--- config.mk ---
export PLATFORM = ihp-sg13g2
export DESIGN_NAME = latency_mem_bank_flat
export DESIGN_NICKNAME = d
export VERILOG_FILES = /design/src/rtl/latency_mem_bank_pkg.sv /design/src/rtl/latency_mem_bank_if.sv /design/src/rtl/latency_mem_bank_cell.sv /design/src/rtl/latency_mem_bank.sv /design/src/flat_wrapper.sv
export SDC_FILE = /design/constraint.sdc
export NUM_CORES = 1
export LEC_CHECK = 0
export BUFFER_PORTS_ARGS = -buffer_cell sg13g2_buf_4
export CAP_MARGIN = 15
export CORE_MARGIN = 22
export CORE_UTILIZATION = 35
export DETAILED_ROUTE_END_ITERATION = 12
export GPL_ROUTABILITY_DRIVEN = 0
export PLACE_DENSITY_LB_ADDON = 0.05
export SLEW_MARGIN = 10
export SYNTH_ARGS = -nofsm -noshare
export SYNTH_HDL_FRONTEND = slang
export SYNTH_SLANG_ARGS = --single-unit
--- constraint.sdc ---
create_clock -name Clk -period 2.45 [get_ports Clk]
set_input_delay 0.735 -clock Clk [delete_from_list [all_inputs] [get_ports Clk]]
set_output_delay 0.735 -clock Clk [all_outputs]
set_load 0.03 [all_outputs]
--- src/rtl/latency_mem_bank_pkg.sv ---
// Shared types and helpers for the latency memory bank: cell state encoding,
// default widths and a lowest-set-bit priority picker.
package latmem_pkg;

  // Encoding keeps the historical start/trig bit pair of the single-cell design.
  typedef enum logic [1:0] {
    CELL_IDLE      = 2'b00,
    CELL_TOREAD    = 2'b01,
    CELL_COUNTING  = 2'b10,
    CELL_TRIGGERED = 2'b11
  } cell_state_e;

  localparam int DEF_DEPTH  = 8;
  localparam int DEF_DATA_W = 16;
  localparam int DEF_LAT_W  = 9;
  localparam int DEF_TAG_W  = 5;
  localparam int DEF_OVF_W  = 16;
  localparam int MAX_DEPTH  = 32;

  // One-hot of the lowest set bit; all zeros when nothing is set.
  function automatic logic [MAX_DEPTH-1:0] lowest_set(input logic [MAX_DEPTH-1:0] v);
    return v & (-v);
  endfunction

endpackage

--- src/rtl/latency_mem_bank_if.sv ---
// Writer / trigger / readout signal bundle of the latency memory bank.
// slave = the bank, master = the surrounding core-region logic.
interface latency_mem_bank_if #(
  parameter int DEPTH  = 8,
  parameter int DATA_W = 16,
  parameter int LAT_W  = 9,
  parameter int TAG_W  = 5,
  parameter int OVF_W  = 16
);
  localparam int CNT_W = $clog2(DEPTH + 1);

  logic              WriteLe;
  logic [LAT_W-1:0]  LatCntIn;
  logic [DATA_W-1:0] WriterData;
  logic [LAT_W-1:0]  LatCntReq;
  logic              L1;
  logic [TAG_W-1:0]  L1In;
  logic              ReadReq;
  logic [TAG_W-1:0]  L1Req;
  logic              DataReady;

  logic              DataValid;
  logic [DATA_W-1:0] Data;
  logic              WrDrop;
  logic              Full;
  logic              Empty;
  logic [CNT_W-1:0]  NumFree;
  logic [OVF_W-1:0]  OvfCnt;

  modport master (
    output WriteLe, LatCntIn, WriterData, LatCntReq, L1, L1In, ReadReq, L1Req, DataReady,
    input  DataValid, Data, WrDrop, Full, Empty, NumFree, OvfCnt
  );

  modport slave (
    input  WriteLe, LatCntIn, WriterData, LatCntReq, L1, L1In, ReadReq, L1Req, DataReady,
    output DataValid, Data, WrDrop, Full, Empty, NumFree, OvfCnt
  );

endinterface

--- src/rtl/latency_mem_bank_cell.sv ---
// One latency memory cell: state, timestamp, trigger tag and payload.
// With LATMEM_BANK_CG_EN defined the cell flops run on a gated clock from CG_MOD.
`ifdef LATMEM_BANK_CG_EN
module CG_MOD (
  input  logic Clk,
  input  logic En,
  output logic ClkOut
);
  logic r_en_lat;

  always_latch begin
    if (!Clk) r_en_lat <= En;
  end

  assign ClkOut = Clk & r_en_lat;
endmodule
`endif

module latmem_cell
  import latmem_pkg::*;
#(
  parameter int DATA_W = DEF_DATA_W,
  parameter int LAT_W  = DEF_LAT_W,
  parameter int TAG_W  = DEF_TAG_W
) (
  input  logic              clk,
  input  logic              rst_n,
  input  logic              i_alloc,
  input  logic [LAT_W-1:0]  i_lat_cnt_in,
  input  logic [DATA_W-1:0] i_writer_data,
  input  logic [LAT_W-1:0]  i_lat_cnt_req,
  input  logic              i_l1,
  input  logic [TAG_W-1:0]  i_l1_in,
  input  logic              i_read_req,
  input  logic [TAG_W-1:0]  i_l1_req,
  input  logic              i_pop,
  output cell_state_e       o_state,
  output logic [DATA_W-1:0] o_data
);

  cell_state_e       r_state;
  logic [LAT_W-1:0]  r_stamp;
  logic [TAG_W-1:0]  r_tag;
  logic [DATA_W-1:0] r_data;

  logic w_expire;
  logic w_rd_match;
  logic w_en;
  logic w_clk;

  assign w_expire   = (r_state == CELL_COUNTING) && (r_stamp == i_lat_cnt_req);
  assign w_rd_match = i_read_req && (r_state == CELL_TRIGGERED) && (r_tag == i_l1_req);
  assign w_en       = i_alloc | w_expire | w_rd_match | i_pop;

`ifdef LATMEM_BANK_CG_EN
  CG_MOD u_cg (
    .Clk    (clk),
    .En     (w_en),
    .ClkOut (w_clk)
  );
`else
  assign w_clk = clk;
`endif

  // The top only allocates IDLE cells and pops TOREAD cells, so at most one
  // branch below can be live for a given cell state.
  always_ff @(posedge w_clk or negedge rst_n) begin
    if (!rst_n) begin
      // NOTE: payload registers are reset too; a reset must leave no stale
      // hit data that could be streamed out later.
      r_state <= CELL_IDLE;
      r_stamp <= '0;
      r_tag   <= '0;
      r_data  <= '0;
    end else if (w_en) begin
      // NOTE: non-blocking assignments keep every cell register sampling the
      // pre-edge values, independent of statement order.
      if (i_alloc) begin
        r_state <= CELL_COUNTING;
        r_stamp <= i_lat_cnt_in;
        r_data  <= i_writer_data;
      end else if (w_expire) begin
        if (i_l1) begin
          r_state <= CELL_TRIGGERED;
          r_tag   <= i_l1_in;
        end else begin
          r_state <= CELL_IDLE;
        end
      end else if (w_rd_match) begin
        r_state <= CELL_TOREAD;
      end else if (i_pop) begin
        r_state <= CELL_IDLE;
      end
    end
  end

  assign o_state = r_state;
  assign o_data  = r_data;

endmodule

--- src/rtl/latency_mem_bank.sv ---
// Bank of DEPTH latency cells with free-cell allocation, overflow accounting and
// valid/ready readout. Optional per-cell clock gating: LATMEM_BANK_CG_EN.
module latency_mem_bank
  import latmem_pkg::*;
#(
  parameter int DEPTH  = DEF_DEPTH,
  parameter int DATA_W = DEF_DATA_W,
  parameter int LAT_W  = DEF_LAT_W,
  parameter int TAG_W  = DEF_TAG_W,
  parameter int OVF_W  = DEF_OVF_W
) (
  input logic               Clk,
  input logic               ResetB,
  latency_mem_bank_if.slave bus
);

  localparam int CNT_W = $clog2(DEPTH + 1);

  cell_state_e       w_state     [DEPTH];
  logic [DATA_W-1:0] w_cell_data [DEPTH];

  logic [DEPTH-1:0]  w_idle;
  logic [DEPTH-1:0]  w_toread;
  logic [DEPTH-1:0]  w_first_idle;
  logic [DEPTH-1:0]  w_first_toread;
  logic [DEPTH-1:0]  w_alloc_oh;
  logic [DEPTH-1:0]  w_pop_oh;
  logic [DATA_W-1:0] w_data;
  logic [CNT_W-1:0]  w_num_free;
  logic              w_drop;

  logic              r_wr_drop;
  logic [OVF_W-1:0]  r_ovf_cnt;

  for (genvar gi = 0; gi < DEPTH; gi++) begin : g_cell
    latmem_cell #(
      .DATA_W (DATA_W),
      .LAT_W  (LAT_W),
      .TAG_W  (TAG_W)
    ) u_cell (
      .clk           (Clk),
      .rst_n         (ResetB),
      .i_alloc       (w_alloc_oh[gi]),
      .i_lat_cnt_in  (bus.LatCntIn),
      .i_writer_data (bus.WriterData),
      .i_lat_cnt_req (bus.LatCntReq),
      .i_l1          (bus.L1),
      .i_l1_in       (bus.L1In),
      .i_read_req    (bus.ReadReq),
      .i_l1_req      (bus.L1Req),
      .i_pop         (w_pop_oh[gi]),
      .o_state       (w_state[gi]),
      .o_data        (w_cell_data[gi])
    );

    assign w_idle[gi]   = (w_state[gi] == CELL_IDLE);
    assign w_toread[gi] = (w_state[gi] == CELL_TOREAD);
  end

  // Allocation and presentation both favour the lowest cell index.
  assign w_first_idle   = DEPTH'(lowest_set(MAX_DEPTH'(w_idle)));
  assign w_first_toread = DEPTH'(lowest_set(MAX_DEPTH'(w_toread)));
  assign w_alloc_oh     = bus.WriteLe   ? w_first_idle   : '0;
  assign w_pop_oh       = bus.DataReady ? w_first_toread : '0;
  assign w_drop         = bus.WriteLe && (w_idle == '0);

  always_comb begin
    // NOTE: defaults first so no path through this block leaves a value held,
    // which would otherwise infer a latch.
    w_data     = '0;
    w_num_free = '0;
    for (int i = 0; i < DEPTH; i++) begin
      if (w_first_toread[i]) w_data = w_data | w_cell_data[i];
      w_num_free = w_num_free + CNT_W'(w_idle[i]);
    end
  end

  always_ff @(posedge Clk or negedge ResetB) begin
    if (!ResetB) begin
      r_wr_drop <= 1'b0;
      r_ovf_cnt <= '0;
    end else begin
      r_wr_drop <= w_drop;
      if (w_drop && (r_ovf_cnt != '1)) r_ovf_cnt <= r_ovf_cnt + OVF_W'(1);
    end
  end

  assign bus.DataValid = |w_toread;
  assign bus.Data      = w_data;
  assign bus.WrDrop    = r_wr_drop;
  assign bus.Full      = (w_idle == '0);
  assign bus.Empty     = &w_idle;
  assign bus.NumFree   = w_num_free;
  assign bus.OvfCnt    = r_ovf_cnt;

endmodule
--- src/flat_wrapper.sv ---
// flat-port wrapper written by rule: the top's interface ports become plain ports
module latency_mem_bank_flat import latmem_pkg::*;
#(
  parameter int DEPTH  = DEF_DEPTH,
  parameter int DATA_W = DEF_DATA_W,
  parameter int LAT_W  = DEF_LAT_W,
  parameter int TAG_W  = DEF_TAG_W,
  parameter int OVF_W  = DEF_OVF_W
)
  (Clk, ResetB, bus_WriteLe, bus_LatCntIn, bus_WriterData, bus_LatCntReq, bus_L1, bus_L1In, bus_ReadReq, bus_L1Req, bus_DataReady, bus_DataValid, bus_Data, bus_WrDrop, bus_Full, bus_Empty, bus_NumFree, bus_OvfCnt);
  latency_mem_bank_if #(.DEPTH(DEPTH), .DATA_W(DATA_W), .LAT_W(LAT_W), .TAG_W(TAG_W), .OVF_W(OVF_W)) bus_i ();
  input logic Clk;
  input logic ResetB;
  input wire logic [$bits(bus_i.WriteLe)-1:0] bus_WriteLe;
  input wire logic [$bits(bus_i.LatCntIn)-1:0] bus_LatCntIn;
  input wire logic [$bits(bus_i.WriterData)-1:0] bus_WriterData;
  input wire logic [$bits(bus_i.LatCntReq)-1:0] bus_LatCntReq;
  input wire logic [$bits(bus_i.L1)-1:0] bus_L1;
  input wire logic [$bits(bus_i.L1In)-1:0] bus_L1In;
  input wire logic [$bits(bus_i.ReadReq)-1:0] bus_ReadReq;
  input wire logic [$bits(bus_i.L1Req)-1:0] bus_L1Req;
  input wire logic [$bits(bus_i.DataReady)-1:0] bus_DataReady;
  output wire logic [$bits(bus_i.DataValid)-1:0] bus_DataValid;
  output wire logic [$bits(bus_i.Data)-1:0] bus_Data;
  output wire logic [$bits(bus_i.WrDrop)-1:0] bus_WrDrop;
  output wire logic [$bits(bus_i.Full)-1:0] bus_Full;
  output wire logic [$bits(bus_i.Empty)-1:0] bus_Empty;
  output wire logic [$bits(bus_i.NumFree)-1:0] bus_NumFree;
  output wire logic [$bits(bus_i.OvfCnt)-1:0] bus_OvfCnt;
  assign bus_i.WriteLe = bus_WriteLe;
  assign bus_i.LatCntIn = bus_LatCntIn;
  assign bus_i.WriterData = bus_WriterData;
  assign bus_i.LatCntReq = bus_LatCntReq;
  assign bus_i.L1 = bus_L1;
  assign bus_i.L1In = bus_L1In;
  assign bus_i.ReadReq = bus_ReadReq;
  assign bus_i.L1Req = bus_L1Req;
  assign bus_i.DataReady = bus_DataReady;
  assign bus_DataValid = bus_i.DataValid;
  assign bus_Data = bus_i.Data;
  assign bus_WrDrop = bus_i.WrDrop;
  assign bus_Full = bus_i.Full;
  assign bus_Empty = bus_i.Empty;
  assign bus_NumFree = bus_i.NumFree;
  assign bus_OvfCnt = bus_i.OvfCnt;
  latency_mem_bank #(.DEPTH(DEPTH), .DATA_W(DATA_W), .LAT_W(LAT_W), .TAG_W(TAG_W), .OVF_W(OVF_W)) u_core (.Clk(Clk), .ResetB(ResetB), .bus(bus_i));
endmodule
# --- Word-level counts from Yosys, hierarchy flattened ---
# Cells that the tools add are included.
# W data, S select, Z words.
word_totals:
  regBits: 273
  word_cells: 238
  input_bits: 50
classes:
  reduce_logical: 69
  n_addsub: 10
  muxes: 43
  bitwise_logic: 41
  eq_ne: 41
op_table:
  columns: ["op", "n"]
  rows:
  - ["$mux W16", 8]
  - ["$or A16 B16 Y16", 7]
  - ["$eq A9 B9 Y1", 8]
  - ["$mux W2", 33]
  - ["$eq A5 B5 Y1", 8]
  - ["$eq A2 B2 Y1 const B", 16]
  - ["$reduce_and A2 Y1", 16]
  - ["$reduce_and A4 Y1", 8]
  - ["$reduce_bool A4 Y1", 8]
  - ["$logic_and A1 B1 Y1", 26]
  - ["$add A4 B1 Y4", 6]
  - ["$or A1 B1 Y1", 24]
  - ["$add A16 B1 Y16 const B", 1]
  - ["$and A8 B8 Y8", 2]
  - ["$eq A2 B1 Y1 const B", 8]
  - ["$logic_not A2 Y1", 8]
  - ["$mux W8", 2]
  - ["$ne A16 B16 Y1 const B", 1]
  - ["$neg A8 Y8", 2]
  - ["$logic_not A8 Y1", 1]
  - ["$not A1 Y1", 8]
  - ["$reduce_and A8 Y1", 1]
  - ["$reduce_or A8 Y1", 1]
  - ["$add A1 B1 Y2", 1]

# --- Logic depth before layout (Yosys ltp) ---
# Gate-level depths: netlist (run 1).
logic_depth:
  depth_word: 18
  depth_mapped: 10
  ltp_nobuf: 7

# --- Modules after synthesis ---
# From an unflattened synthesis (run 1), not the netlist that was laid out.
hier_totals:
  cells_unflattened: 1038
  hier_area_um2: 23480.2
by_module_without_submodules:
  columns: ["module", "area_each_um2", "n_inst", "cells_per_inst"]
  rows:
  - ["latmem_cell", 2502.1, 8, 95]
  - ["latency_mem_bank", 3463.7, 1, 278]

# --- Least setup slack after synthesis (run 1) ---
# Ideal clock, no wire load.
synth_path:
  kind: "flip-flop to output port"
  startpoint: "reg u_core.g_cell[1].u_cell.r_state[0]"
  endpoint: "out bus_NumFree[2]"
  path_stages_with_launch: 8
  required_time_ns: 1.715
  n_path_buf: 2
  arrival_time_ns: 1.553
  path_slack_ns: 0.162
  cell_sequence: "dfrbpq_1 > buf_8 > or2_2 > buf_8 > nor2_1 > nand3_1 > nor4_1 > nor4_1"
synth_via:
  elab_chain_len: 8
synth_rtl:
  columns: ["item", "line", "rtl"]
  rows:
  - ["start: declaration", "latency_mem_bank_cell.sv:41", "cell_state_e r_state;"]
  - ["start signal: assignment", "latency_mem_bank_cell.sv:71", "r_state <= CELL_IDLE;"]
  - ["start signal: assignment", "latency_mem_bank_cell.sv:79", "r_state <= CELL_COUNTING;"]
  - ["start signal: assignment", "latency_mem_bank_cell.sv:84", "r_state <= CELL_TRIGGERED;"]
  - ["$logic_not A2 Y1", "latency_mem_bank.sv:56", "assign w_idle[gi] = (w_state[gi] == CELL_IDLE);"]
  - ["$add A1 B1 Y2", "latency_mem_bank.sv:74", "w_num_free = w_num_free + CNT_W'(w_idle[i]);"]
  - ["$add A4 B1 Y4 (6 in series)", "latency_mem_bank.sv:74", null]
  - ["end: declaration", "flat_wrapper.sv:28", "output wire logic [$bits(bus_i.NumFree)-1:0] bus_NumFree;"]
# No other way between the ends.

# --- Worst setup path in the final report (run 1) ---
layout_path:
  startpoint: "reg u_core.g_cell[1].u_cell.r_state[1]"
  endpoint: "out bus_Data[10]"
layout_via:
  elab_chain_len: 16
layout_rtl:
  columns: ["item", "line", "rtl"]
  rows:
  - ["$eq A2 B1 Y1 (*)", "latency_mem_bank.sv:57", "assign w_toread[gi] = (w_state[gi] == CELL_TOREAD);"]
  - ["$neg A8 Y8", "latency_mem_bank_pkg.sv:22", "return v & (-v);"]
  - ["$and A8 B8 Y8 (*)", "latency_mem_bank_pkg.sv:22", null]
  - ["$mux W16", "latency_mem_bank.sv:73", "if (w_first_toread[i]) w_data = w_data | w_cell_data[i];"]
  - ["$or A16 B16 Y16", "latency_mem_bank.sv:73", null]
  - ["$mux W16", "latency_mem_bank.sv:73", null]
  - ["$or A16 B16 Y16", "latency_mem_bank.sv:73", null]
  - ["$mux W16", "latency_mem_bank.sv:73", null]
  - ["$or A16 B16 Y16", "latency_mem_bank.sv:73", null]
  - ["$mux W16", "latency_mem_bank.sv:73", null]
  - ["$or A16 B16 Y16", "latency_mem_bank.sv:73", null]
  - ["$mux W16", "latency_mem_bank.sv:73", null]
  - ["$or A16 B16 Y16", "latency_mem_bank.sv:73", null]
  - ["$mux W16", "latency_mem_bank.sv:73", null]
  - ["$or A16 B16 Y16", "latency_mem_bank.sv:73", null]
  - ["$mux W16 (*)", "latency_mem_bank.sv:73", null]
  - ["end: declaration", "flat_wrapper.sv:24", "output wire logic [$bits(bus_i.Data)-1:0] bus_Data;"]
# Every way passes the cells marked *; elsewhere a longest branch is shown, timed or not.

==> results of run 1 <==
[per-stage QoR]
step                power (W)  setup WS (ps)  util, %  instances
finish                 0.0168           42.8     41.0       1282
global route           0.0175          -76.4     41.0       1282
CTS                    0.0168           1.96     40.4       1256
detailed placement     0.0127            145     37.1       1200
global placement       0.0127            147     37.1       1200
floorplan              0.0116            162        -       1098
[kinds of logic (layout without fill, tap and decap cells)]
logic type | after synthesis | after routing | share of synthesized area (%)
muxes | 240 | 240 | 18.2
and+or+nand+nor | 259 | 259 | 9.84
buffers and inverters | 120 | 304 | 4.51
xor gates and xnor gates | 134 | 134 | 8.13
DFF | 273 | 273 | 55.9
AOI/OAI and AO/OA | 72 | 72 | 3.44
[path summary, 6_finish.rpt]
kind / start / endpoint / cells past startpoint / slack, ps
hold reg to reg: u_core.bus.OvfCnt[12]$_DFFE_PN0P_ / u_core.bus.OvfCnt[12]$_DFFE_PN0P_ / 1 / 290
setup reg to reg: u_core.g_cell[2].u_cell.o_state[1]$_DFFE_PN0P_ / u_core.bus.OvfCnt[11]$_DFFE_PN0P_ / 8 / 790
max in group asynchronous: ResetB / u_core.g_cell[6].u_cell.o_data[3]$_DFFE_PN0P_ / 4 / 1120
setup / recovery: u_core.g_cell[1].u_cell.o_state[1]$_DFFE_PN0P_ / bus_Data[10] / 10 / 40
min in group asynchronous: ResetB / u_core.g_cell[1].u_cell.o_data[15]$_DFFE_PN0P_ / 2 / 780
hold / removal: u_core.bus.OvfCnt[12]$_DFFE_PN0P_ / u_core.bus.OvfCnt[12]$_DFFE_PN0P_ / 1 / 290
[synthesized netlist by cell type (all sizes together), types with 7 or more instances]
library cell  count  area (µm²)
a21oi             8        78.0
nor2b             9        81.6
a221oi           18         261
nand2            77         559
buf             111        1030
nor2             29         218
a22oi            32         347
xnor2            60         871
and2              7        63.5
nand4            25         272
nand2b            8        83.5
nor3             17         183
o21ai            11        99.8
mux2            240        4350
nand3            41         372
nor4             24         283
inv               9        49.0
or2              13         122
xor2             74        1070
dfrbpq          273       13400
[power groups by stage]
stage / clock [W] / combinational [W] / sequential [W]
finish: 0.00407 / 0.00351 / 0.00923
detailed placement: 0 / 0.00340 / 0.00926
floorplan: 0 / 0.00252 / 0.00905
global placement: 0 / 0.00340 / 0.00926
CTS: 0.00412 / 0.00343 / 0.00924
global route: 0.00427 / 0.00384 / 0.00937
[final cells by class]
type	count	area [µm²]
Fill cell	4008	40200
Sequential cell	273	13400
Multi-Input combinational cell	705	9550
Timing Repair Buffer	244	2840
Clock buffer	50	2070
Inverter	9	49.0
Clock inverter	1	5.44
[metal layers]
metal	up-vias	share of wire, %
Metal5	-	0
Metal4	0	0.57
Metal3	46	51
Metal2	4043	48
Metal1	4408	-
[sequential cells by signal, indices dropped and copies added, names as in the netlist]
name,flops
u_core.bus.OvfCnt,16
u_core.bus.WrDrop,1
u_core.g_cell.u_cell.r_tag,40
u_core.g_cell.u_cell.o_state,16
u_core.g_cell.u_cell.r_stamp,72
u_core.g_cell.u_cell.o_data,128
[placed cells by master (no fill, tap or decap), drive strengths merged]
cell type	Yosys	routed
inv	9	10
and4	2	2
and2	7	7
nand3	41	41
nor3	17	17
nand4	25	25
or3	4	4
mux2	240	240
nor2	29	29
a21oi	8	8
xnor2	60	60
o21ai	11	11
nand2	77	77
a22oi	32	32
or2	13	13
nor4	24	24
xor2	74	74
a221oi	18	18
a21o	3	3
nand3b	3	3
buf	111	294
dfrbpq	273	273
nor2b	9	9
nand2b	8	8
[timing repair]
| action | CTS | global route |
|---|---|---|
| endpoints found under the setup margin | 18 | 20 |
| pin swaps | 5 | 33 |
| setup buffers | 5 | 26 |
| gates cloned | 0 | 0 |
| resized for setup | 17 | 32 |
==> PnR_summary.wiki, run 1 <==
{| class="wikitable"
! Metric !! Value
|-
| Result of the run || completed
|-
| Crit-path slowest cell || sg13g2_dfrbpq_2
|-
| Maximum number of pins on one net before global-route repair || 9
|-
| DR WL/cell || 40.3 µm
|-
| Initial Util || 35.1%
|-
| Area growth from synthesis to layout || 16.6%
|-
| Category of the most critical setup path || flip-flop to output pin
|-
| Number of port buffers || 89
|-
| Series of cell instances along the critical path || nand2b_2 -> nand4_1 -> nand2b_2 -> buf_8 -> nor4_2 -> buf_8 -> buf_8 -> a221oi_1 -> nand2_1 -> buf_8
|-
| Leakage power || 2730 nW
|-
| Pre-antenna DRT Iters || 4
|-
| Total negative setup slack || 0 ps
|-
| Fraction of layout instances using a drive strength above 1 || 17.1%
|-
| Share of total power in combinational logic || 20.9%
|-
| Average vias per placed instance || 6.63
|-
| Hold slack final || 292 ps
|-
| Sequential power share || 54.9%
|-
| I/O pins || 90
|-
| Cells after synthesis || 1098
|-
| Core Footprint || 0.0681 mm²
|-
| Post-route cell area || 0.0279 mm²
|-
| Clock Sink Count || 273
|-
| Number of global-route vias before repair || 9612
|-
| Hpwl dp || 38100 µm
|-
| Level count of the clock H-tree || 3
|-
| Count of final max-slew check failures || 0
|-
| Metal4 routed WL || 297 µm
|-
| Net count after synthesis || 1148
|-
| Timing-limited maximum frequency || 415 MHz
|-
| Most used cell, CP || sg13g2_buf_8
|-
| Post-route antenna net violation count || 0
|-
| Post-CTS Hold Buffers || 0
|-
| Worst path bufs/invs || 4
|-
| Number of DRC markers in iteration 0 || 306
|-
| Number of max-fanout violations in the final report || 0
|-
| Net switching share of the total power || 21.4%
|-
| Slew headroom || 73.8%
|-
| Busiest grt layer || Metal2
|-
| Die Ht || 306 µm
|-
| Share of the clock period used by the worst path || 98.3%
|-
| Total number of vias || 8497
|-
| Worst clock skew || 8.30 ps
|-
| GR Util Metal4 || 0%
|-
| Max capacitance violation total || 0
|-
| Antenna Diode Count || 0
|-
| Largest fanout on the critical path || 6
|-
| Total DRC errors in the routed layout || 0
|-
| Tapcell Cnt || 0
|-
| Total of warnings raised by yosys || 1
|-
| Tmin final || 2410 ps
|-
| Crit path capture type || output pin
|-
| Unrepaired setup endpoints after global routing || true
|-
| Proportion of synthesized chip area in sequential cells || 55.9%
|-
| Flop and latch count out of synthesis || 273
|-
| Placed instance area || 0.0253 mm²
|-
| Clock power frac || 24.2%
|-
| Worst endpoint required time || 1710 ps
|-
| Cell at the root of the clock tree || sg13g2_buf_8
|-
| Metal2 layer wirelength in the final routing || 25100 µm
|-
| Total Nets Final || 1327
|-
| Insertion delay to the later sink of the worst-skew pair || 320 ps
|-
| Total number of placement rows || 69
|-
| Metal2 GRT Util || 15.9%
|-
| GR Metal3 Demand/Resource || 13.4%
|-
| Number of hold violations in the final report || 0
|-
| # setup viols final || 0
|-
| Hold/Removal Path Class || flip-flop to flip-flop
|-
| Die area || 0.0933 mm²
|-
| Number of antenna violations at the first check in global routing || 0
|-
| Wire length of the first global-routing pass || 76100 µm
|-
| Clock buffers created by TritonCTS || 44
|-
| Metal3 wire length || 26400 µm
|-
| Critical path launch point type || flip-flop
|-
| Worst IR Drop VDD || 11.2 mV
|-
| Buffers from clock root to sink, at most || 3
|-
| Family with the most delay on the worst path || simple AND/OR/NAND/NOR gates
|-
| Dominant register cell in the synthesized netlist || sg13g2_dfrbpq_1
|-
| Number of distinct standard cells referenced by the synthesized netlist || 33
|-
| Overall fraction of global-route tracks in use || 7.27%
|-
| Final Routed Wirelength || 51700 µm
|-
| Avg Synthesized Cell Area || 21.8 µm²
|-
| Clock-pin slew of the registers on the worst-case setup and hold paths || 30 ps
|-
| Total congestion overflow || 0
|-
| Die width || 306 µm
|-
| CTS tree || built
|-
| Area of the mapped netlist || 0.0239 mm²
|-
| Power density over the cells || 602 mW/mm²
|-
| Longest individual stage delay on the worst path || 200 ps
|-
| Arr. time, crit path || 1670 ps
|-
| Switching component of the power || 0.00359 W
|-
| Internal power contribution || 0.0132 W
|-
| Worst Max-Slew Pin Slew || 656 ps
|}
(Power assumes the default switching activity.)
==> run 2, diff against run 1 <==
--- a/config.mk
+++ b/config.mk
@@ -7,11 +7,10 @@
 export LEC_CHECK = 0
 export BUFFER_PORTS_ARGS = -buffer_cell sg13g2_buf_4
 export CAP_MARGIN = 15
-export CORE_MARGIN = 22
 export CORE_UTILIZATION = 35
 export DETAILED_ROUTE_END_ITERATION = 12
 export GPL_ROUTABILITY_DRIVEN = 0
-export PLACE_DENSITY_LB_ADDON = 0.05
+export SKIP_LAST_GASP = 1
 export SLEW_MARGIN = 10
 export SYNTH_ARGS = -nofsm -noshare
 export SYNTH_HDL_FRONTEND = slang
==> PnR_summary.wiki, run 2 (synthesis gave the netlist of run 1 again) <==
{| class="wikitable"
! Metric !! Value
|-
| Result of the run || completed
|-
| Buffers from clock root to sink, at most || 3
|-
| Clock buffers created by TritonCTS || 44
|-
| Number of max-fanout violations in the final report || 0
|-
| Die area || 0.0879 mm²
|-
| DR WL/cell || 37.2 µm
|-
| Series of cell instances along the critical path || nand2b_2 -> nand4_1 -> nand2b_2 -> nor3_2 -> nor2b_2 -> buf_8 -> a22oi_1 -> nand2_1 -> buf_8
|-
| Number of port buffers || 89
|-
| Worst path bufs/invs || 2
|-
| Most common library cell in the layout ignoring fill and taps || sg13g2_dfrbpq_1
|-
| Placed cell count || 1181
|-
| Largest fanout on the critical path || 8
|-
| # setup viols final || 0
|-
| Number of antenna violations at the first check in global routing || 0
|-
| Total number of placement rows || 68
|-
| Die Ht || 297 µm
|-
| Insertion delay to the later sink of the worst-skew pair || 310 ps
|-
| Total negative setup slack || 0 ps
|-
| Placed instance area || 0.0251 mm²
|-
| Initial Util || 35.7%
|-
| Worst endpoint required time || 1710 ps
|-
| Number of hold violations in the final report || 0
|-
| Unrepaired setup endpoints after global routing || true
|-
| Post-route antenna net violation count || 0
|-
| Max capacitance violation total || 0
|-
| Level count of the clock H-tree || 3
|-
| Family with the most delay on the worst path || simple AND/OR/NAND/NOR gates
|-
| Sequential Area || 0.0134 mm²
|-
| Total DRC errors in the routed layout || 0
|-
| Total of fill cells in the finished design || 3886
|-
| Longest individual stage delay on the worst path || 220 ps
|-
| Category of the most critical setup path || flip-flop to output pin
|-
| Final Non-Filler Cells || 1247
|-
| Fraction of layout instances using a drive strength above 1 || 17.4%
|-
| Worst clock skew || 10.1 ps
|-
| Share of total power in combinational logic || 20.4%
|-
| Average vias per placed instance || 6.82
|-
| Sequential power share || 55.3%
|-
| Area growth from synthesis to layout || 15.4%
|-
| Antenna Diode Count || 0
|-
| Overall fraction of global-route tracks in use || 6.83%
|-
| Switching component of the power || 0.00350 W
|-
| Number of global-route vias before repair || 9304
|-
| Clock power frac || 24.2%
|-
| Share of the clock period used by the worst path || 97.1%
|-
| Total congestion overflow || 0
|-
| Net switching share of the total power || 21.0%
|-
| Power density over the cells || 603 mW/mm²
|-
| Cell depth of the worst setup path || 9
|-
| Slew headroom || 75.6%
|-
| CTS tree || built
|-
| Worst Max-Slew Pin Slew || 613 ps
|-
| Timing-limited maximum frequency || 420 MHz
|-
| Post-route cell area || 0.0276 mm²
|-
| Hpwl dp || 33700 µm
|-
| Wire length of the first global-routing pass || 69700 µm
|-
| Worst R2R Path Depth || 6
|-
| Crit path capture type || output pin
|-
| Leakage power || 2690 nW
|-
| Crit-path slowest cell || sg13g2_dfrbpq_2
|-
| Cell at the root of the clock tree || sg13g2_buf_8
|-
| Largest register FFs || 128
|-
| Clock-pin slew of the registers on the worst-case setup and hold paths || 30 ps
|-
| Depth of the worst hold-timing path || 1
|-
| Post-CTS Hold Buffers || 0
|-
| Hold/Removal Path Class || flip-flop to flip-flop
|-
| Count of final max-slew check failures || 0
|-
| Core Util, Final || 41.2%
|-
| Pre-antenna DRT Iters || 4
|-
| Final Routed Wirelength || 46400 µm
|-
| Worst IR Drop VDD || 9.73 mV
|-
| Commonest cells after routing, fill and taps aside || 268 x sg13g2_dfrbpq_1, 240 x sg13g2_mux2_1, 86 x sg13g2_buf_1, 76 x sg13g2_buf_4, 74 x sg13g2_xor2_1
|-
| Clock Sink Count || 273
|-
| Tmin final || 2380 ps
|-
| Critical path launch point type || flip-flop
|-
| Core Footprint || 0.0671 mm²
|-
| Tapcell Cnt || 0
|-
| Die width || 297 µm
|-
| Area taken by multi-input logic gates || 0.00960 mm²
|-
| Arr. time, crit path || 1640 ps
|-
| Total Nets Final || 1292
|-
| Maximum number of pins on one net before global-route repair || 9
|-
| Internal power contribution || 0.0132 W
|-
| Number of DRC markers in iteration 0 || 323
|-
| Total number of vias || 8500
|-
| I/O pins || 90
|}
## run 2: cell count changes in the layout (fill, tap and decap cells not counted), sizes merged
| cell | previous run | this run |
|---|---|---|
| buf | 294 | 259 |
## run 2: layout make-up
| type | instances | area share, % |
|---|---|---|
| Clock buffer | 50 | 7.50 |
| Clock inverter | 1 | 0.0197 |
| Inverter | 9 | 0.177 |
| Multi-Input combinational cell | 705 | 34.7 |
| Sequential cell | 273 | 48.4 |
| Timing Repair Buffer | 209 | 9.11 |
## run 2: metrics by stage
step / worst slack (ps) / hold slack [ps] / total power, W
floorplan: 162 / 299 / 0.0116
global placement: 189 / 281 / 0.0125
detailed placement: 91.5 / 292 / 0.0126
CTS: 4.05 / 300 / 0.0166
global route: -54.5 / 306 / 0.0173
finish: 71.8 / 296 / 0.0167
## run 2: layer usage
layer / up-vias / routed length, µm / part of all wire (%) / track usage, %
Metal4: 0 / 599 / 1.3 / 0
Metal3: 111 / 22100 / 48 / 11.7
Metal5: - / 0 / 0 / 0
Metal1: 4333 / - / - / -
Metal2: 4056 / 23700 / 51 / 16.0
## run 2: path summary, 6_finish.rpt
path                                                                startpoint                                             end  slack (ps)
max in group asynchronous                                               ResetB  u_core.g_cell[0].u_cell.o_data[11]$_DFFE_PN0P_        1100
worst max register to register  u_core.g_cell[0].u_cell.o_state[0]$_DFFE_PN0P_   u_core.g_cell[5].u_cell.o_data[2]$_DFFE_PN0P_         750
worst min register to register                u_core.bus.OvfCnt[5]$_DFFE_PN0P_                u_core.bus.OvfCnt[5]$_DFFE_PN0P_         300
min in group asynchronous                                               ResetB    u_core.g_cell[2].u_cell.r_tag[0]$_DFFE_PN0P_         830
worst max-delay path            u_core.g_cell[0].u_cell.o_state[1]$_DFFE_PN0P_                                     bus_Data[9]          70
worst min-delay path                          u_core.bus.OvfCnt[5]$_DFFE_PN0P_                u_core.bus.OvfCnt[5]$_DFFE_PN0P_         300
## run 2: what timing repair did
action | CTS | global route
resized for setup | 14 | 46
pin swaps | 3 | 14
hold endpoints to repair | 0 | 0
setup endpoints to repair | 19 | 18
setup buffers | 7 | 8
## run 2: power groups by stage
stage | combinational (W) | sequential, W | clock [W]
final | 0.00340 | 0.00922 | 0.00404
after global routing | 0.00370 | 0.00935 | 0.00425
after CTS | 0.00335 | 0.00922 | 0.00408
after detailed placement | 0.00331 | 0.00925 | 0
after global placement | 0.00328 | 0.00921 | 0
after floorplan | 0.00252 | 0.00905 | 0
==> run 3, diff against run 2 <==
--- a/config.mk
+++ b/config.mk
@@ -5,9 +5,11 @@
 export SDC_FILE = /design/constraint.sdc
 export NUM_CORES = 1
 export LEC_CHECK = 0
+export ABC_AREA = 1
 export BUFFER_PORTS_ARGS = -buffer_cell sg13g2_buf_4
 export CAP_MARGIN = 15
 export CORE_UTILIZATION = 35
+export CTS_CLUSTER_DIAMETER = 30
 export DETAILED_ROUTE_END_ITERATION = 12
 export GPL_ROUTABILITY_DRIVEN = 0
 export SKIP_LAST_GASP = 1
==> PnR_summary.wiki, run 3 <==
{| class="wikitable"
! Metric !! Value
|-
| Antenna Diode Count || 0
|-
| Total congestion overflow || 0
|-
| Maximum number of pins on one net before global-route repair || 17
|-
| Initial Util || 35.7%
|-
| Core Util, Final || 47.0%
|-
| Crit-path slowest cell || sg13g2_dfrbpq_2
|-
| Hold/Removal Path Class || flip-flop to flip-flop
|-
| Busiest grt layer || Metal2
|-
| Sequential Area || 0.0134 mm²
|-
| Critical path launch point type || flip-flop
|-
| Share of the clock period used by the worst path || 108%
|-
| # setup viols final || 21
|-
| Die Ht || 297 µm
|-
| Buffers from clock root to sink, at most || 3
|-
| Wire length of the first global-routing pass || 85900 µm
|-
| Series of cell instances along the critical path || nor2_2 -> inv_2 -> nand2_2 -> nand3_1 -> nand2_2 -> nand2_2 -> nand3_1 -> nand2_1 -> nand2_2 -> nand3_1 -> a21oi_2 -> buf_1 -> xnor2_1 -> buf_4
|-
| Metal2 GRT Util || 20.5%
|-
| Worst Max-Slew Pin Slew || 392 ps
|-
| Clock-pin slew of the registers on the worst-case setup and hold paths || 20 ps
|-
| Area growth from synthesis to layout || 31.7%
|-
| Area taken by multi-input logic gates || 0.00944 mm²
|-
| Violated checks || max-fanout violations, negative setup slack
|-
| Total DRC errors in the routed layout || 0
|-
| Metal2 layer wirelength in the final routing || 29100 µm
|-
| Flop and latch count out of synthesis || 273
|-
| Hpwl dp || 39900 µm
|-
| Cells after synthesis || 1488
|-
| Worst R2R Path Depth || 25
|-
| Most used cell, CP || sg13g2_nand2_2
|-
| Die area || 0.0880 mm²
|-
| GR Util Metal4 || 0.495%
|-
| Number of global-route vias before repair || 11942
|-
| Core Footprint || 0.0671 mm²
|-
| Tapcell Cnt || 0
|-
| Longest individual stage delay on the worst path || 200 ps
|-
| Category of the most critical setup path || flip-flop to output pin
|-
| Post-synth top cells || 367 x sg13g2_nand2_1, 289 x sg13g2_o21ai_1, 273 x sg13g2_dfrbpq_1
|-
| Arr. time, crit path || 1920 ps
|-
| Worst IR Drop VDD || 17.1 mV
|-
| Most frequently used cell type in the post-synthesis netlist || sg13g2_nand2_1
|-
| Area of the mapped netlist || 0.0240 mm²
|-
| Crit path capture type || output pin
|-
| GR Metal3 Demand/Resource || 13.2%
|-
| Total number of placement rows || 68
|-
| Clock buffers created by TritonCTS || 94
|-
| Fraction of layout instances using a drive strength above 1 || 17.5%
|-
| Unrepaired setup endpoints after global routing || true
|-
| Metal3 wire length || 24800 µm
|-
| Cell at the root of the clock tree || sg13g2_buf_8
|-
| I/O pins || 90
|-
| Total Nets Final || 1857
|-
| Final WS setup || -200 ps
|-
| Power density over the cells || 616 mW/mm²
|-
| CTS tree || built
|-
| Average vias per placed instance || 6.37
|-
| Dominant register cell in the synthesized netlist || sg13g2_dfrbpq_1
|-
| Leading post-synthesis cells by cell area || sg13g2_dfrbpq_1 56%, sg13g2_nand2_1 11%, sg13g2_o21ai_1 11%, sg13g2_buf_1 2.4%, sg13g2_inv_1 2.4%
|-
| Hold slack final || 286 ps
|-
| Number of max-fanout violations in the final report || 1
|-
| Worst clock skew || 14.4 ps
|-
| Die width || 297 µm
|-
| Number of port buffers || 89
|-
| Number of hold violations in the final report || 0
|-
| Largest register FFs || 128
|-
| Avg Synthesized Cell Area || 16.1 µm²
|-
| Number of antenna violations at the first check in global routing || 0
|-
| Result of the run || finished with violations
|-
| Overall fraction of global-route tracks in use || 8.34%
|-
| Count of final max-slew check failures || 0
|-
| Largest fanout on the critical path || 5
|-
| Clock Sink Count || 273
|-
| Cell type with the largest total area after synthesis || sg13g2_dfrbpq_1
|-
| DR WL/cell || 30.3 µm
|-
| Tmin final || 2650 ps
|-
| Depth of the worst hold-timing path || 2
|-
| Metal4 routed WL || 2340 µm
|-
| Insertion delay to the later sink of the worst-skew pair || 400 ps
|-
| Total of fill cells in the finished design || 3854
|-
| Post-CTS Hold Buffers || 0
|-
| Proportion of synthesized chip area in sequential cells || 55.8%
|-
| Pre-antenna DRT Iters || 5
|-
| Number of distinct standard cells referenced by the synthesized netlist || 29
|-
| Slew headroom || 84.3%
|-
| Net count after synthesis || 1538
|-
| Number of DRC markers in iteration 0 || 671
|-
| Total power || 0.0194 W
|-
| Total number of vias || 11841
|-
| Commonest cells after routing, fill and taps aside || 355 x sg13g2_nand2_1, 289 x sg13g2_o21ai_1, 267 x sg13g2_dfrbpq_1, 181 x sg13g2_buf_1, 116 x sg13g2_inv_1
|-
| Most common library cell in the layout ignoring fill and taps || sg13g2_nand2_1
|-
| Total negative setup slack || -3250 ps
|-
| Timing-limited maximum frequency || 377 MHz
|-
| Post-route antenna net violation count || 0
|-
| Post-synth top area share || 55.8%
|-
| Total of warnings raised by yosys || 1
|-
| Worst endpoint required time || 1710 ps
|-
| Level count of the clock H-tree || 4
|-
| Leakage power || 2480 nW
|-
| Max capacitance violation total || 0
|-
| Final Routed Wirelength || 56300 µm
|}
## run 3: power breakdown
group	internal, W	total, W	switching, W
Clock	0.00596	0.00808	0.00212
Combinational	0.00112	0.00275	0.00163
Sequential	0.00799	0.00858	0.000590
## run 3: critical path: cells and delay by family, from the launching register on
| kind | cells | cell delay, ps |
|---|---|---|
| xor gates and xnor gates | 1 | 90 |
| and+or+nand+nor | 9 | 820 |
| AOI/OAI and AO/OA | 1 | 120 |
| DFF | 1 | 200 |
| buffers and inverters | 3 | 280 |
## run 3: timing repair
action	CTS	global route
endpoints found under the setup margin	21	27
resized for setup	57	18
setup buffers	73	17
pin swaps	24	13
## run 3: routing by layer
metal	share of wire (%)	vias to the layer above
Metal1	-	5906
Metal2	52	5580
Metal3	44	346
Metal4	4.2	9
Metal5	0.052	-
## run 3: stage by stage
stage | cell area, µm² | std cells | setup slack (ps)
4_1_cts | 31500 | 1874 | -124
6_report | 31600 | 1860 | -200
2_1_floorplan | 24000 | 1488 | 53.1
3_3_place_gp | 25800 | 1652 | 163
3_5_place_dp | 25800 | 1652 | 66.2
5_1_grt | 31600 | 1860 | -333
## run 3: kinds of logic after synthesis
kind of cell,Yosys count,share of synthesized area [%]
XOR/XNOR,75,4.54
flip-flops,273,55.8
AND/OR/NAND/NOR,587,19.9
AO/OA/AOI/OAI,359,14.4
buffers and inverters,194,5.35
## run 3: final cells by class
| class | count | area share [%] |
|---|---|---|
| clock buffer | 103 | 14.3 |
| multi-input combinational | 1021 | 29.9 |
| inverter | 107 | 1.92 |
| timing repair buffer | 310 | 10.4 |
| clock inverter | 46 | 1.01 |
| sequential | 273 | 42.4 |
## run 3: worst paths after layout
path / from / end / slack (ps)
max in group asynchronous: ResetB / u_core.g_cell[3].u_cell.o_data[9]$_DFFE_PN0P_ / 1130
worst max-delay path: u_core.g_cell[0].u_cell.o_state[1]$_DFFE_PN0P_ / bus_NumFree[1] / -200
worst min-delay path: u_core.g_cell[1].u_cell.o_data[9]$_DFFE_PN0P_ / u_core.g_cell[1].u_cell.o_data[9]$_DFFE_PN0P_ / 290
min in group asynchronous: ResetB / u_core.g_cell[7].u_cell.r_stamp[0]$_DFFE_PN0P_ / 730
worst min register to register: u_core.g_cell[1].u_cell.o_data[9]$_DFFE_PN0P_ / u_core.g_cell[1].u_cell.o_data[9]$_DFFE_PN0P_ / 290
worst max register to register: u_core.g_cell[0].u_cell.o_state[0]$_DFFE_PN0P_ / u_core.g_cell[6].u_cell.o_state[0]$_DFFE_PN0P_ / 310
